File: src/rtl/tamagotchi_need_engine_if.sv
// Bus bundle for tamagotchi_need_engine: refill requests in, display/status out.
//   req          refill request per channel (level-sensitive, active-high)
//   sel_idx      channel currently shown
//   level_out    level of the shown channel (registered)
//   happy        shown level >= happy threshold (registered)
//   seg_display  active-low 7-seg code of level_out, gfedcba order (registered)
//   levels       all channel levels, channel i at [i*LEVEL_W +: LEVEL_W]
//   test_mode    1 while test mode is active
//   alarm        critical-level alarm (0 unless CRITICAL_ALARM_EN is defined)
// Modports: master = stimulus side, slave = engine side.
interface tamagotchi_need_engine_if #(
  parameter int N_NEEDS = 4,
  parameter int LEVEL_W = 4
);
  localparam int SW = (N_NEEDS > 1) ? $clog2(N_NEEDS) : 1;

  logic [N_NEEDS-1:0]         req;
  logic [SW-1:0]              sel_idx;
  logic [LEVEL_W-1:0]         level_out;
  logic                       happy;
  logic [6:0]                 seg_display;
  logic [N_NEEDS*LEVEL_W-1:0] levels;
  logic                       test_mode;
  logic                       alarm;

  modport master (
    output req,
    input  sel_idx, level_out, happy, seg_display, levels, test_mode, alarm
  );

  modport slave (
    input  req,
    output sel_idx, level_out, happy, seg_display, levels, test_mode, alarm
  );
endinterface

File: src/rtl/tamagotchi_need_engine.sv
// tamagotchi_need_engine: N saturating need channels with per-channel decay,
// hold-to-refill arbitration (lowest index wins), shown-channel selection,
// happy bit and 7-seg digit of the shown level. Test mode toggles levels on
// request rising edges.
// Ports:
//   clk        system clock
//   btn_reset  synchronous active-high reset, overrides everything
//   btn_test   enter test mode (level-sensitive, sticky until reset)
//   bus        tamagotchi_need_engine_if.slave (req in, display/status out)
// Optional feature macro: CRITICAL_ALARM_EN
//   defined   -> registered alarm while any channel sits at LEVEL_MIN in normal
//                mode, and sel_idx auto-jumps to the lowest critical channel
//                while the selection FSM is idle
//   undefined -> alarm tied low, no critical-detect logic
module tamagotchi_need_engine #(
  parameter int N_NEEDS     = 4,
  parameter int LEVEL_W     = 4,
  parameter int LEVEL_MIN   = 1,
  parameter int LEVEL_MAX   = 10,
  parameter int LEVEL_INIT  = 8,
  parameter int HAPPY_TH    = 5,
  parameter int TICK_DIV    = 7500000,
  parameter int DECAY_TICKS = 24,
  parameter int HOLD_TICKS  = 6
) (
  input  logic                      clk,
  input  logic                      btn_reset,
  input  logic                      btn_test,
  tamagotchi_need_engine_if.slave   bus
);

  localparam int SW   = (N_NEEDS > 1) ? $clog2(N_NEEDS) : 1;
  localparam int PW   = (TICK_DIV > 1) ? $clog2(TICK_DIV) : 1;
  localparam int TMAX = (DECAY_TICKS > HOLD_TICKS) ? DECAY_TICKS : HOLD_TICKS;
  localparam int TW   = $clog2(TMAX + 1);

  typedef logic [LEVEL_W-1:0] level_t;
  typedef logic [TW-1:0]      timer_t;
  typedef logic [SW-1:0]      sel_t;
  typedef enum logic [1:0] {IDLE, SHOW, HOLD} state_t;

  localparam level_t L_MIN   = LEVEL_W'(LEVEL_MIN);
  localparam level_t L_MAX   = LEVEL_W'(LEVEL_MAX);
  localparam level_t L_INIT  = LEVEL_W'(LEVEL_INIT);
  localparam level_t L_HAPPY = LEVEL_W'(HAPPY_TH);
  localparam timer_t DEC_END = TW'(DECAY_TICKS - 1);
  localparam timer_t HLD_END = TW'(HOLD_TICKS - 1);

  function automatic logic [6:0] seg7(level_t v);
    case (int'(v))
      0:       seg7 = 7'b1000000;
      1:       seg7 = 7'b1111001;
      2:       seg7 = 7'b0100100;
      3:       seg7 = 7'b0110000;
      4:       seg7 = 7'b0011001;
      5:       seg7 = 7'b0010010;
      6:       seg7 = 7'b0000010;
      7:       seg7 = 7'b1111000;
      8:       seg7 = 7'b0000000;
      9:       seg7 = 7'b0010000;
      10:      seg7 = 7'b0001000;
      default: seg7 = 7'b1111111;
    endcase
  endfunction

  logic [PW-1:0]      presc_q, presc_d;
  state_t             state_q, state_d;
  sel_t               sel_q, sel_d;
  timer_t             hold_q, hold_d;
  logic               test_q, test_d;
  logic [N_NEEDS-1:0] req_prev_q, req_prev_d;
  level_t             lvl_q [N_NEEDS];
  level_t             lvl_d [N_NEEDS];
  timer_t             dec_q [N_NEEDS];
  timer_t             dec_d [N_NEEDS];
  level_t             lout_q, lout_d;
  logic               happy_q, happy_d;
  logic [6:0]         seg_q, seg_d;

  logic               tick;
  logic               any_req;
  sel_t               win;
  logic               edge_found;
  logic [N_NEEDS*LEVEL_W-1:0] levels_flat;

`ifdef CRITICAL_ALARM_EN
  logic any_crit;
  sel_t crit_idx;
  logic alarm_q, alarm_d;

  always_comb begin
    any_crit = 1'b0;
    crit_idx = '0;
    for (int unsigned i = 0; i < N_NEEDS; i++) begin
      if (lvl_q[i] == L_MIN && !any_crit) begin
        any_crit = 1'b1;
        crit_idx = SW'(i);
      end
    end
  end
`endif

  // Lowest-index asserted request wins.
  always_comb begin
    any_req = 1'b0;
    win     = '0;
    for (int unsigned i = 0; i < N_NEEDS; i++) begin
      if (bus.req[i] && !any_req) begin
        any_req = 1'b1;
        win     = SW'(i);
      end
    end
  end

  always_comb begin
    presc_d    = presc_q;
    state_d    = state_q;
    sel_d      = sel_q;
    hold_d     = hold_q;
    test_d     = test_q;
    req_prev_d = bus.req;
    lvl_d      = lvl_q;
    dec_d      = dec_q;
    edge_found = 1'b0;

    tick    = (presc_q == PW'(TICK_DIV - 1));
    presc_d = tick ? '0 : presc_q + 1'b1;

    if (test_q || btn_test) begin
      // Entering or in test mode: FSM parked, decay frozen, timers cleared.
      // Toggling only starts once test mode is registered.
      test_d  = 1'b1;
      state_d = IDLE;
      hold_d  = '0;
      for (int unsigned i = 0; i < N_NEEDS; i++) begin
        dec_d[i] = '0;
      end
      if (test_q) begin
        for (int unsigned i = 0; i < N_NEEDS; i++) begin
          if (bus.req[i] && !req_prev_q[i]) begin
            lvl_d[i] = (lvl_q[i] == L_MIN) ? L_MAX : L_MIN;
            if (!edge_found) begin
              edge_found = 1'b1;
              sel_d      = SW'(i);
            end
          end
        end
      end
    end else begin
      // Decay for every channel not currently being held.
      if (tick) begin
        for (int unsigned i = 0; i < N_NEEDS; i++) begin
          if (!(state_q == HOLD && SW'(i) == sel_q)) begin
            if (lvl_q[i] == L_MIN) begin
              dec_d[i] = '0;
            end else if (dec_q[i] == DEC_END) begin
              lvl_d[i] = lvl_q[i] - 1'b1;
              dec_d[i] = '0;
            end else begin
              dec_d[i] = dec_q[i] + 1'b1;
            end
          end
        end
      end

      case (state_q)
        IDLE: begin
          if (any_req) begin
            state_d = SHOW;
            sel_d   = win;
            hold_d  = '0;
          end
`ifdef CRITICAL_ALARM_EN
          else if (any_crit) begin
            sel_d = crit_idx;
          end
`endif
        end
        SHOW: begin
          state_d = (any_req && win == sel_q) ? HOLD : IDLE;
        end
        HOLD: begin
          if (!any_req) begin
            state_d = IDLE;
            hold_d  = '0;
          end else if (win != sel_q) begin
            state_d = SHOW;
            sel_d   = win;
            hold_d  = '0;
          end else if (tick) begin
            if (hold_q == HLD_END) begin
              hold_d       = '0;
              dec_d[sel_q] = '0;
              if (lvl_q[sel_q] < L_MAX) begin
                lvl_d[sel_q] = lvl_q[sel_q] + 1'b1;
              end
            end else begin
              hold_d = hold_q + 1'b1;
            end
          end
        end
        default: state_d = IDLE;
      endcase
    end

    lout_d  = lvl_q[sel_q];
    happy_d = (lout_d >= L_HAPPY);
    seg_d   = seg7(lout_d);

`ifdef CRITICAL_ALARM_EN
    alarm_d = any_crit && !test_d;
`endif
  end

  always_comb begin
    levels_flat = '0;
    for (int unsigned i = 0; i < N_NEEDS; i++) begin
      levels_flat[i*LEVEL_W +: LEVEL_W] = lvl_q[i];
    end
  end

  always_ff @(posedge clk) begin
    // Previous-request register only feeds edge detection; no reset needed.
    req_prev_q <= req_prev_d;
    if (btn_reset) begin
      presc_q <= '0;
      state_q <= IDLE;
      sel_q   <= '0;
      hold_q  <= '0;
      test_q  <= 1'b0;
      for (int unsigned i = 0; i < N_NEEDS; i++) begin
        lvl_q[i] <= L_INIT;
        dec_q[i] <= '0;
      end
      lout_q  <= '0;
      happy_q <= 1'b0;
      seg_q   <= '1;
`ifdef CRITICAL_ALARM_EN
      alarm_q <= 1'b0;
`endif
    end else begin
      presc_q <= presc_d;
      state_q <= state_d;
      sel_q   <= sel_d;
      hold_q  <= hold_d;
      test_q  <= test_d;
      lvl_q   <= lvl_d;
      dec_q   <= dec_d;
      lout_q  <= lout_d;
      happy_q <= happy_d;
      seg_q   <= seg_d;
`ifdef CRITICAL_ALARM_EN
      alarm_q <= alarm_d;
`endif
    end
  end

  assign bus.sel_idx     = sel_q;
  assign bus.level_out   = lout_q;
  assign bus.happy       = happy_q;
  assign bus.seg_display = seg_q;
  assign bus.levels      = levels_flat;
  assign bus.test_mode   = test_q;
`ifdef CRITICAL_ALARM_EN
  assign bus.alarm       = alarm_q;
`else
  assign bus.alarm       = 1'b0;
`endif

endmodule
File: src/flat_wrapper.sv
// flat-port wrapper written by rule: the top's interface ports become plain ports
module tamagotchi_need_engine_flat 
#(
  parameter int N_NEEDS     = 4,
  parameter int LEVEL_W     = 4,
  parameter int LEVEL_MIN   = 1,
  parameter int LEVEL_MAX   = 10,
  parameter int LEVEL_INIT  = 8,
  parameter int HAPPY_TH    = 5,
  parameter int TICK_DIV    = 7500000,
  parameter int DECAY_TICKS = 24,
  parameter int HOLD_TICKS  = 6
)
  (clk, btn_reset, btn_test, bus_req, bus_sel_idx, bus_level_out, bus_happy, bus_seg_display, bus_levels, bus_test_mode, bus_alarm);
  tamagotchi_need_engine_if #(.N_NEEDS(N_NEEDS), .LEVEL_W(LEVEL_W)) bus_i ();
  input  logic clk;
  input  logic btn_reset;
  input  logic btn_test;
  input wire logic [$bits(bus_i.req)-1:0] bus_req;
  output wire logic [$bits(bus_i.sel_idx)-1:0] bus_sel_idx;
  output wire logic [$bits(bus_i.level_out)-1:0] bus_level_out;
  output wire logic [$bits(bus_i.happy)-1:0] bus_happy;
  output wire logic [$bits(bus_i.seg_display)-1:0] bus_seg_display;
  output wire logic [$bits(bus_i.levels)-1:0] bus_levels;
  output wire logic [$bits(bus_i.test_mode)-1:0] bus_test_mode;
  output wire logic [$bits(bus_i.alarm)-1:0] bus_alarm;
  assign bus_i.req = bus_req;
  assign bus_sel_idx = bus_i.sel_idx;
  assign bus_level_out = bus_i.level_out;
  assign bus_happy = bus_i.happy;
  assign bus_seg_display = bus_i.seg_display;
  assign bus_levels = bus_i.levels;
  assign bus_test_mode = bus_i.test_mode;
  assign bus_alarm = bus_i.alarm;
  tamagotchi_need_engine #(.N_NEEDS(N_NEEDS), .LEVEL_W(LEVEL_W), .LEVEL_MIN(LEVEL_MIN), .LEVEL_MAX(LEVEL_MAX), .LEVEL_INIT(LEVEL_INIT), .HAPPY_TH(HAPPY_TH), .TICK_DIV(TICK_DIV), .DECAY_TICKS(DECAY_TICKS), .HOLD_TICKS(HOLD_TICKS)) u_core (.clk(clk), .btn_reset(btn_reset), .btn_test(btn_test), .bus(bus_i));
endmodule
File: config.mk
export PLATFORM = ihp-sg13g2
export DESIGN_NAME = tamagotchi_need_engine_flat
export DESIGN_NICKNAME = d
export VERILOG_FILES = /design/src/rtl/tamagotchi_need_engine_if.sv /design/src/rtl/tamagotchi_need_engine.sv /design/src/flat_wrapper.sv
export SDC_FILE = /design/constraint.sdc
export NUM_CORES = 1
export LEC_CHECK = 0
export ABC_AREA = 0
export BUFFER_PORTS_ARGS = -buffer_cell sg13g2_buf_2
export CORE_ASPECT_RATIO = 1.1
export CORE_UTILIZATION = 62
export DETAILED_ROUTE_END_ITERATION = 12
export GPL_TIMING_DRIVEN = 0
export PLACE_DENSITY_LB_ADDON = 0.08
export REMOVE_ABC_BUFFERS = 1
export SYNTH_ARGS = -nofsm -noshare
export SYNTH_HDL_FRONTEND = slang
export SYNTH_SLANG_ARGS = --single-unit
File: constraint.sdc
create_clock -name clk -period 2.3 [get_ports clk]
set_clock_uncertainty 0.05 [all_clocks]
set_input_delay 0.46 -clock clk [delete_from_list [all_inputs] [get_ports clk]]
set_output_delay 0.46 -clock clk [all_outputs]
set_load 0.1 [all_outputs]
## Yosys cells after proc, flatten, opt, wreduce, memory -nomap -nowiden

Memory sizes are Yosys's and may differ from the RTL's. A register that Yosys moved wholly into a read port is not among the register bits.
Index checks and enable logic that the tools add are counted.

| word-level totals | value |
|---|---|
| input bits | 7 |
| output and inout bits | 32 |
| memory bits (read-only) | 112 |
| register bits | 78 |
| memories | 1 |
| word-level logic and storage cells | 194 |

| cells by class | value |
|---|---|
| magnitude comparators | 4 |
| muxes and demuxes | 97 |
| add/subtract/negate cells | 11 |
| equal/unequal tests | 28 |
| bitwise operators | 3 |
| reduce and logical (&&, ||, !) cells | 34 |

Memory list:

| name | depth | width | rd ports | clocked after memory_dff | wr ports | line | text |
|---|---|---|---|---|---|---|---|
| (name not given) | 16 | 7 | 1 | 1 | 0 | tamagotchi_need_engine.sv:50 | `case (int'(v))` |

Operators by type and width:

| cell | number |
|---|---|
| $mux W16 | 10 |
| $mux W20 | 7 |
| $mux W4 | 23 |
| $mux W5 | 18 |
| $mux W2 | 18 |
| $add A5 B1 Y5 const B | 5 |
| $add A23 B1 Y23 const B | 1 |
| $eq A23 B23 Y1 const B | 1 |
| $and A20 B20 Y20 | 1 |
| $eq A5 B5 Y1 const B | 4 |
| $not A20 Y20 | 1 |
| $bwmux W16 | 1 |
| $eq A4 B1 Y1 const B | 4 |
| $sub A4 B1 Y4 const B | 4 |
| $mux W1 | 14 |
| $logic_and A1 B1 Y1 | 13 |
| $demux W5 S2 | 1 |
| $pmux W5 S2 | 1 |
| $reduce_and A2 Y1 | 5 |
| $bmux W4 S2 | 1 |
| $demux W4 S2 | 1 |
| $ne A2 B2 Y1 const B | 4 |
| $logic_not A1 Y1 | 7 |
| $ne A3 B1 Y1 const B | 2 |
| other kinds (26) | 30 |

## Longest topological paths before layout

Gate-level depths: netlist (run 1).

| depth | value |
|---|---|
| depth after elaboration | 15 |
| mapped depth | 11 |
| depth with buffers taken out | 7 |

## Worst setup path before layout (run 1)

No wires, ideal clock.

| timing | value |
|---|---|
| kind | flip-flop to flip-flop |
| start point | reg u_core.sel_q[0], in the netlist u_core.bus.sel_idx[0] |
| end point | reg u_core.lvl_q (netlist bit u_core.bus.levels[15]) |
| library setup time | 131 ps |
| data arrival time | 1746 ps |
| path buffers | 2 |
| slack | 373 ps |
| stages on the path, launching flop included | 9 |
| clock period less this slack | 1927 ps |
| required time | 2119 ps |
| cells stage by stage | dfrbpq_1 buf_8 buf_4 mux4_1 o21ai_1 nand4_1 nor3_2 mux2_1 a22oi_1 |

| between the ends | value |
|---|---|
| cells in the longest elaborated chain, start to end | 13 |
| elaborated cells on any way between the ends | 25 |
| classes of those cells | 1 x add/sub; 3 x order compare; 2 x eq/ne; 16 x mux; 1 x bitwise; 2 x reduce/logical |

Ends and longest elaborated chain:

| what | line | text |
|---|---|---|
| from (decl) | tamagotchi_need_engine.sv:68 | `sel_t sel_q, sel_d;` |
| from (signal assigned) | tamagotchi_need_engine.sv:244 | `sel_q <= sel_d;` |
| $not A2 Y3 (not written as such) or $eq A2 B2 Y1 (tied branches) | tamagotchi_need_engine.sv:194, tamagotchi_need_engine.sv:195, tamagotchi_need_engine.sv:153 |  |
| $bmux W4 S2, or another cell as far along | tamagotchi_need_engine.sv:194, tamagotchi_need_engine.sv:195 |  |
| $mux W4 (not written as such), or another cell as far along (2 in series) | tamagotchi_need_engine.sv:194, tamagotchi_need_engine.sv:195 |  |
| $add A4 B1 Y4, or another cell as far along | tamagotchi_need_engine.sv:195 | `lvl_d[sel_q] = lvl_q[sel_q] + 1'b1;` |
| $bwmux W16 | tamagotchi_need_engine.sv:195 |  |
| $mux W16 | tamagotchi_need_engine.sv:194 | `if (lvl_q[sel_q] < L_MAX) begin` |
| $mux W16 | tamagotchi_need_engine.sv:191 | `if (hold_q == HLD_END) begin` |
| $mux W16 | tamagotchi_need_engine.sv:190 | `end else if (tick) begin` |
| $mux W16 | tamagotchi_need_engine.sv:186 | `end else if (win != sel_q) begin` |
| $mux W16 | tamagotchi_need_engine.sv:183 | `if (!any_req) begin` |
| $mux W16 (*) | tamagotchi_need_engine.sv:166 | `case (state_q)` |
| $mux W16 (*) | tamagotchi_need_engine.sv:129 | `if (test_q \|\| btn_test) begin` |
| to (signal assigned) | tamagotchi_need_engine.sv:247 | `lvl_q <= lvl_d;` |
| to (decl) | tamagotchi_need_engine.sv:72 | `level_t lvl_q [N_NEEDS];` |

Mark *: on every way between the ends. The rest lies on a longest branch, timed or not. The select of a mux whose other input is x is not followed.
A chain may end at the register's enable or synchronous reset.

## Worst setup path after layout (run 1)

| timing | value |
|---|---|
| start point | reg u_core.sel_q[0], in the netlist u_core.bus.sel_idx[0] |
| end point | reg u_core.lvl_q (netlist bit u_core.bus.levels[2]) |

| between the ends | value |
|---|---|
| cells in the longest elaborated chain, start to end | 13 |
| elaborated cells on any way between the ends | 25 |
| classes of those cells | 1 x add/sub; 3 x order compare; 1 x eq/ne; 16 x mux; 1 x bitwise; 3 x reduce/logical |

Ends and longest elaborated chain:

| what | line |
|---|---|
| $not A2 Y3 (not written as such) or $logic_not A2 Y1 (tied branches) | tamagotchi_need_engine.sv:194, tamagotchi_need_engine.sv:195, tamagotchi_need_engine.sv:153 |
| $bmux W4 S2, or another cell as far along | tamagotchi_need_engine.sv:194, tamagotchi_need_engine.sv:195 |
| $mux W4 (not written as such), or another cell as far along (2 in series) | tamagotchi_need_engine.sv:194, tamagotchi_need_engine.sv:195 |
| $add A4 B1 Y4, or another cell as far along | tamagotchi_need_engine.sv:195 |
| $bwmux W16 | tamagotchi_need_engine.sv:195 |
| $mux W16 | tamagotchi_need_engine.sv:194 |
| $mux W16 | tamagotchi_need_engine.sv:191 |
| $mux W16 | tamagotchi_need_engine.sv:190 |
| $mux W16 | tamagotchi_need_engine.sv:186 |
| $mux W16 | tamagotchi_need_engine.sv:183 |
| $mux W16 (*) | tamagotchi_need_engine.sv:166 |
| $mux W16 (*) | tamagotchi_need_engine.sv:129 |

Marks and branches as above.

==> reports/metrics.cfg, run 1 <==
[die]
die_h_um=169
nWellTaps=0
core_area_sq_um=15500
ioPinCount=39
dieArea_sq_um=26400
die_w_um=156
start_util_pct=64.7
num_rows=34

[synth]
yosys_warnings=1
synth.distinct_cells=37
post-synth-top-count-cell=dfrbpq_1
synth_area_leaders=dfrbpq_1, nor2_1, o21ai_1, a21oi_1, nand2_1
netlist_top_cells_count=dfrbpq_1, nor2_1, nand2_1
yosysSeqAreaShare_pct=41.4
syn_avg_cell_area_sq_um=14.7
synth_top_area_cell=dfrbpq_1
synthCells=686
synth_area_sq_um=10100
ys_seq_elements=85
synth_top_area_share_pct=41.4
yosys_most_used_dff=dfrbpq_1

[setup_path]
critPathKind=flip-flop to flip-flop
crit_path_end_kind=flip-flop
reg2reg_from=u_core.bus.sel_idx[0]
cp_data_required_time_ns=2.48
critical_path.max_fanout=8
critical_path.cell_chain=buf_2 > buf_4 > mux4_1 > buf_2 > buf_2 > o21ai_1 > buf_2 > nand4_1 > and2_1 > nor4_1 > a21o_1
worstRegToRegCells=11
crit_arrival_ns=2.32
slowest_delay_ns=0.27
crit_top_cell=buf_2
reg2reg_to=u_core.bus.levels[2]
startpoint_type=flip-flop
crit_slowest_cell=mux4_1
timing.reg2reg.setup_slack_ns=0.16

[timing]
max_freq_mhz=468
slew_headroom_pct=81.6
tns_ns=0
drv_slew=0
period_needed_ns=2.14
rsz0062_at_grt=false
period_share_pct=93.0
setup_viol=0
tightest_slew_ns=0.463
drv_fanout=1
hold_viol_final=0

[cells_and_area]
drive_gt1_share_pct=8.54
syn_to_final_growth_pct=12.7
utilization_pct=72.9
num_antenna_cells=0
nFillCells=721
layout.cells.non_filler=831
nNetsFinal=829
fin_area_sq_um=11300

[drt]
vias_per_cell=6.57
dr.pass1.iters=5
wl_metal4_mm=2.17
top_layer=Metal5
wirelength_mm=21.0
avgRoutedWirePerCell_um=25.3
drt_iter0_markers=509
metal3_length_mm=8.26
vias=5460
post-route-drc-count=0
drt-metal2-wl_mm=10.5
drtAntennaViolNets=0

[cts]
cts_num_sinks=85
clock_latency_ns=0.34
cts_tree=built
clk_pin_slew_worst_paths_ns=0.04
htree_levels=4
numCtsBuffers=17
clock_path_buffers=2
cts_root_buf=buf_4

[grt]
globalRouteTotalUtil_pct=11.0
grt_pass1_wl_mm=33.4
grt_pass1_vias=5013
grt_antenna_before_repair=0
grt_max_degree=17
overflow=0

[placed_design]
dp.cells=797
place_hpwl_mm=16.2
postPlaceCellArea_sq_um=10800
place.gp.congestion=0.484
io_buffers=37

[power]
total_power_w=0.00332
leakage_nw=318
power_density_nw_per_um2=293
peakVddDrop_mv=5.37

[worst_hold_path]
hold_path.class=input pin to flip-flop
min_from=bus_req[3]
hold_depth=1
min_to=u_core.req_prev_q[3]

[status]
status=complete, but fails checks
violations=fanout limit

[job]
drv_cap=0

==> area by class of cell <==
class	count	area, sq um	share of cell area (%)
flip-flops and latches	85	4160	36.7
clock buffers	17	392	3.46
tie cells	86	624	5.51
repair buffers	86	713	6.29
multi-input cells	522	5250	46.3
inverters	24	131	1.15
clock inverters	11	59.9	0.528
==> report_power, final <==
group          internal, W  switching (W)
Sequential         0.00203      0.0000214
Clock             0.000540       0.000400
Combinational    0.0000889       0.000246
Total              0.00265       0.000667
==> worst max-delay path: cells and delay by family, from the launching register on <==
kind,cells,cell delay [ns]
buffers and inverters,5,0.72
muxes,1,0.27
DFF,1,0.22
and+or+nand+nor,3,0.54
AOI/OAI and AO/OA,2,0.24
==> state kept, by name (all words and copies together), names as in the netlist <==
name / count
u_core.presc_q: 23
u_core.bus.happy: 1
u_core.dec_q: 20
u_core.bus.levels: 16
u_core.bus.sel_idx: 2
u_core.hold_q: 5
u_core.bus.level_out: 4
u_core.req_prev_q: 4
u_core.bus.seg_display: 7
u_core.bus.test_mode: 1
u_core.state_q: 2
==> cells in the final DEF (no fill, tap or decap), types with 18 or more instances in the layout <==
cell and n:
a21oi_1 43, and2_1 23, buf_1 43, buf_2 41, dfrbpq_1 85, inv_1 35, nand2_1 52, nand2b_1 23
nand3_1 41, nor2_1 81, nor3_1 34, nor4_1 20, o21ai_1 50, tiehi 85, xnor2_1 18, xor2_1 20
==> logic make-up after synthesis <==
logic type,count (synthesis),share of synthesized area (%)
simple gates,350,31.6
compound gates,120,11.8
flops,85,41.4
buf+inv,77,6.24
xor+xnor,38,5.48
mux,14,3.32
other cells,2,0.144
==> stage by stage <==
stage / hold WS, ns / worst slack, ns
6_report: 0.182 / 0.162
5_1_grt: 0.138 / 0.0245
4_1_cts: 0.167 / 0.0402
3_5_place_dp: 0.262 / -0.259
3_3_place_gp: 0.247 / -0.278
2_1_floorplan: 0.231 / 0.132
==> worst max path at each step <==
| stage | start | to | slack (ns) | depth (start not counted) |
|---|---|---|---|---|
| final | u_core.bus.sel_idx[0] | u_core.bus.levels[2] | 0.16 | 11 |
| after global routing | u_core.presc_q[0] | u_core.dec_q[14] | 0.02 | 10 |
| after CTS | u_core.bus.sel_idx[0] | u_core.bus.levels[15] | 0.04 | 12 |
| after detailed placement | u_core.bus.sel_idx[0] | u_core.bus.levels[15] | -0.26 | 10 |
| after global placement | u_core.presc_q[0] | u_core.presc_q[14] | -0.28 | 5 |
| after floorplan | u_core.bus.sel_idx[0] | u_core.bus.levels[15] | 0.13 | 6 |
==> per-layer routing <==
layer | track usage, % | vias to the layer above
Metal5 | 0.0410 | -
Metal1 | - | 2650
Metal2 | 29.8 | 2459
Metal3 | 14.9 | 338
Metal4 | 1.10 | 13
==> timing repair <==
| action | in CTS | in global routing |
|---|---|---|
| setup buffers | 4 | 2 |
| hold buffers | 0 | 0 |
| pin swaps | 2 | 0 |
| gates cloned | 0 | 0 |
| resized for setup | 1 | 4 |
| setup endpoints to repair | 12 | 17 |
(Power assumes the default switching activity.)
==> run 2, diff against run 1 <==
BUFFER_PORTS_ARGS = default   (was -buffer_cell sg13g2_buf_2)
DONT_BUFFER_PORTS = 1   (was default)
==> run 2 against run 1 <==
Compared with the run above:
- the run still ends with fanout limit unresolved
- largest power group unchanged
- sequential power up 4%
- fmax down 2.1%
- highest routed layer unchanged
- non-clock buffer count shrank 40
- design area is 2.9% lower
- clock power is 0.5% higher
==> reports/metrics.cfg, run 2 (same netlist as run 1, synthesis figures left out) <==
[status]
status=complete, but fails checks
violations=fanout limit

[worst_hold_path]
min_to=u_core.req_prev_q[3]
hold_depth=0
min_from=bus_req[3]
hold_path.class=input pin to flip-flop

[grt]
grt_pass1_vias=4913
grt_antenna_before_repair=0
overflow=0
globalRouteTotalUtil_pct=10.9
grt_max_degree=17
grt_pass1_wl_mm=32.9

[setup_path]
critical_path.top_delay_family=buffers and inverters
crit_arrival_ns=2.35
timing.reg2reg.setup_slack_ns=0.12
startpoint_type=flip-flop
critical_path.max_fanout=8
worstRegToRegCells=11
critPathKind=flip-flop to flip-flop
critPathBufInv=5
critical_path.cell_chain=buf_8 > buf_4 > mux4_1 > buf_1 > buf_2 > o21ai_1 > buf_2 > nand4_1 > and4_1 > nor4_1 > a21oi_1
crit_path_end_kind=flip-flop
crit_slowest_cell=mux4_1
slowest_delay_ns=0.26
reg2reg_from=u_core.bus.sel_idx[0]
crit_top_cell=buf_2
cp_data_required_time_ns=2.46
reg2reg_to=u_core.bus.levels[1]

[placed_design]
place.gp.congestion=0.467
place_ws_ns=-0.639
dp.cells=757
postPlaceCellArea_sq_um=10500
place_hpwl_mm=15.8
io_buffers=0

[die]
die_w_um=156
core_area_sq_um=15500
ioPinCount=39
nWellTaps=0
dieArea_sq_um=26400
num_rows=34
start_util_pct=64.7
die_h_um=169

[job]
drv_cap=0

[cts]
cts_root_buf=buf_4
clock_latency_ns=0.34
clock_path_buffers=2
cts_tree=built
cts_num_sinks=85
holdBufCountCts=0
numCtsBuffers=17
clk_pin_slew_worst_paths_ns=0.04
htree_levels=4

[timing]
rsz0062_at_grt=false
drv_slew=0
drv_fanout=1
setup_viol=0
worst_slack_ns=0.117
max_freq_mhz=458
period_needed_ns=2.18
period_share_pct=94.9
hold_viol_final=0
tightest_slew_ns=0.592
slew_headroom_pct=76.4

[drt]
wl_metal4_mm=1.98
metal3_length_mm=8.14
wirelength_mm=20.5
avgRoutedWirePerCell_um=25.9
vias=5265
vias_per_cell=6.66
dr.pass1.iters=4
drt-metal2-wl_mm=10.3
drt_iter0_markers=425
drtAntennaViolNets=0
post-route-drc-count=0

[cells_and_area]
syn_to_final_growth_pct=9.38
fin_area_sq_um=11000
num_antenna_cells=0
mostFrequentLayoutCells=dfrbpq_1, tiehi, nor2_1
largest_register=u_core.presc_q
nFillCells=724
drive_gt1_share_pct=4.80
largest_register_ffs=23
layout.cells.non_filler=791
nNetsFinal=789

[power]
power_density_nw_per_um2=300
total_power_w=0.00331
peakVddDrop_mv=4.98
leakage_nw=334

run 2: cell count changes in the layout (fill, tap and decap cells not counted), sizes merged:
cell  delta
buf     -40
run 2: area by class of cell:
| type | instances | area (sq um) | area share, % |
|---|---|---|---|
| Inverter | 24 | 131 | 1.19 |
| Timing Repair Buffer | 46 | 376 | 3.41 |
| Clock inverter | 11 | 59.9 | 0.544 |
| Tie cell | 86 | 624 | 5.67 |
| Clock buffer | 17 | 392 | 3.56 |
| Sequential cell | 85 | 4160 | 37.9 |
| Multi-Input combinational cell | 522 | 5250 | 47.8 |
run 2: how the worst max path moves through the flow:
stage,startpoint,endpoint,slack [ns],depth (start not counted)
3_5_place_dp,u_core.bus.sel_idx[0],u_core.bus.levels[15],-0.64,10
3_3_place_gp,u_core.bus.sel_idx[0],u_core.bus.levels[15],-0.33,6
4_1_cts,u_core.bus.sel_idx[0],u_core.bus.levels[15],0.05,12
2_1_floorplan,u_core.bus.sel_idx[0],u_core.bus.levels[15],0.13,6
5_1_grt,u_core.bus.sel_idx[0],u_core.bus.levels[1],0.0007,11
6_report,u_core.bus.sel_idx[0],u_core.bus.levels[1],0.12,11
run 2: metal layers:
| metal | up-vias | share of wire, % | global-route usage (%) |
|---|---|---|---|
| Metal1 | 2560 | - | - |
| Metal2 | 2369 | 50 | 28.9 |
| Metal3 | 318 | 40 | 15.2 |
| Metal4 | 18 | 9.7 | 0.917 |
| Metal5 | - | 0.41 | 0 |
run 2: power by group:
| group | internal [W] | switching [W] |
|---|---|---|
| Clock | 0.000539 | 0.000406 |
| Combinational | 0.0000750 | 0.000147 |
| Sequential | 0.00203 | 0.000111 |
run 2: what timing repair did:
action,4_1_cts,5_1_grt
endpoints found under the setup margin,32,22
resized for setup,4,7
pin swaps,2,0
setup buffers,4,2
run 2: metrics by stage:
| step | util, % | hold WS, ns | setup TNS, ns |
|---|---|---|---|
| after floorplan | - | 0.231 | 0 |
| after CTS | 70.5 | 0.0847 | 0 |
| after global routing | 70.8 | 0.0582 | 0 |
| final | 70.8 | 0.0958 | 0 |
| after global placement | 65.4 | 0.248 | -10.18 |
| after detailed placement | 67.3 | 0.260 | -8.31 |
==> run 3, diff against run 2 <==
==> constraint.sdc (replaced) <==
create_clock -name clk -period 2.73 [get_ports clk]
set_clock_uncertainty 0.05 [all_clocks]
set_input_delay 0.546 -clock clk [delete_from_list [all_inputs] [get_ports clk]]
set_output_delay 0.546 -clock clk [all_outputs]
set_load 0.005 [all_outputs]
==> run 3 against run 2 <==
Compared with the run above:
- the run still ends with fanout limit unresolved
- core utilization shrank 0.42 points
- first-iteration DRC count grew 1.2%
- register-to-register slack gained 0.10 ns
- flip-flop and latch count is the same
- non-clock buffer count shrank 3
- power shrank 19%
- sequential power shrank 19%
- largest power group unchanged
- combinational power shrank 23%
- sequential share of layout area grew 0.23 points
- worst hold slack gained 0.086 ns
- design area shrank 0.59%
- via count shrank 0.51%
==> reports/metrics.cfg, run 3 (same netlist as run 1, synthesis figures left out) <==
[cells_and_area]
syn_to_final_growth_pct=8.73
nNetsFinal=786
utilization_pct=70.3
seq_area_sq_um=4160
num_antenna_cells=0
multi_input_area_sq_um=5250
nFillCells=727
largest_register_ffs=23
largest_register=u_core.presc_q
mostFrequentLayoutCells=dfrbpq_1, tiehi, nor2_1
drive_gt1_share_pct=3.68

[timing]
slew_headroom_pct=81.8
drv_slew=0
hold_viol_final=0
period_needed_ns=2.51
tns_ns=0
tightest_slew_ns=0.455
rsz0062_at_grt=false
max_freq_mhz=398
drv_fanout=1
setup_viol=0
period_share_pct=92.0

[placed_design]
place_hpwl_mm=15.8
place.gp.congestion=0.467
io_buffers=0

[cts]
clock_path_buffers=2
numCtsBuffers=17
holdBufCountCts=0
clk_pin_slew_worst_paths_ns=0.04
htree_levels=4
cts_tree=built
cts_root_buf=buf_4
cts_num_sinks=85
clock_latency_ns=0.34

[setup_path]
crit_arrival_ns=2.66
crit_top_cell=buf_1
critical_path.cell_chain=buf_1 > buf_1 > mux4_1 > buf_1 > buf_1 > o21ai_1 > buf_2 > nand4_1 > nor3_2 > mux2_1 > a22oi_1
cp_data_required_time_ns=2.88
critPathKind=flip-flop to flip-flop
critical_path.max_fanout=8
crit_slowest_cell=mux4_1
crit_path_end_kind=flip-flop
startpoint_type=flip-flop
slowest_delay_ns=0.31

[drt]
dr.pass1.iters=4
drtAntennaViolNets=0
wirelength_mm=20.5
avgRoutedWirePerCell_um=26.0
vias=5238
post-route-drc-count=0
vias_per_cell=6.65
drt_iter0_markers=430

[grt]
grt.metal3_usage_pct=15.3
grt_pass1_wl_mm=32.8
grt_max_degree=17
grt_antenna_before_repair=0
globalRouteTotalUtil_pct=10.8
overflow=0
grt_pass1_vias=4892
busiest_layer=Metal2
metal4_usage_pct=0.781
metal2_usage_pct=28.8

[power]
leakage_nw=336
power_density_nw_per_um2=246
peakVddDrop_mv=4.19

[die]
die_h_um=169
core_area_sq_um=15500
die_w_um=156
num_rows=34
nWellTaps=0
dieArea_sq_um=26400
ioPinCount=39
start_util_pct=64.7

[status]
status=complete, but fails checks
violations=fanout limit

[job]
drv_cap=0

[worst_hold_path]
hold_path.class=input pin to flip-flop

run 3: critical path: cells and delay by family (launching register included):
family / cells / cell delay (ns)
simple gates: 2 / 0.41
flops: 1 / 0.22
buf+inv: 5 / 0.97
compound gates: 2 / 0.23
mux: 2 / 0.50
run 3: metrics by stage:
step | instances | area, sq um | hold WS (ns) | power (W) | setup slack [ns]
2_1_floorplan | 717 | 10200 | 0.231 | 0.00185 | 0.889
3_3_place_gp | 717 | 10200 | 0.248 | 0.00189 | 0.156
3_5_place_dp | 757 | 10500 | 0.260 | 0.00191 | 0.114
4_1_cts | 785 | 10900 | 0.171 | 0.00271 | 0.0957
5_1_grt | 788 | 10900 | 0.152 | 0.00278 | 0.0764
6_report | 788 | 10900 | 0.182 | 0.00269 | 0.218
run 3: worst paths after layout:
| path | from | endpoint | slack, ns | depth (start not counted) |
|---|---|---|---|---|
| setup / recovery | u_core.bus.sel_idx[0] | u_core.bus.levels[15] | 0.22 | 11 |
| hold / removal | bus_req[3] | u_core.req_prev_q[3] | 0.18 | 0 |
| setup reg to reg | u_core.bus.sel_idx[0] | u_core.bus.levels[15] | 0.22 | 11 |
| hold reg to reg | u_core.dec_q[9] | u_core.dec_q[9] | 0.27 | 2 |
run 3: final cells by class:
class,count,share of cell area [%]
sequential,85,38.1
inverter,24,1.19
tie,86,5.71
timing repair buffer,43,2.87
multi-input combinational,522,48.0
clock buffer,17,3.58
clock inverter,11,0.548
run 3: report_power, final:
group	total [W]	switching [W]	internal, W
Sequential	0.00173	0.0000215	0.00171
Clock	0.000794	0.000340	0.000454
Combinational	0.000170	0.000111	0.0000594
run 3: what timing repair did:
action	4_1_cts	5_1_grt
resized for setup	0	0
endpoints found under the hold margin	0	0
endpoints found under the setup margin	0	6
setup buffers	0	3
run 3: per-layer routing:
layer   vias to the layer above  wire [um]
Metal2                     2335      10100
Metal1                     2555          -
Metal3                      340       8230
Metal5                        -         59
Metal4                        8       2070
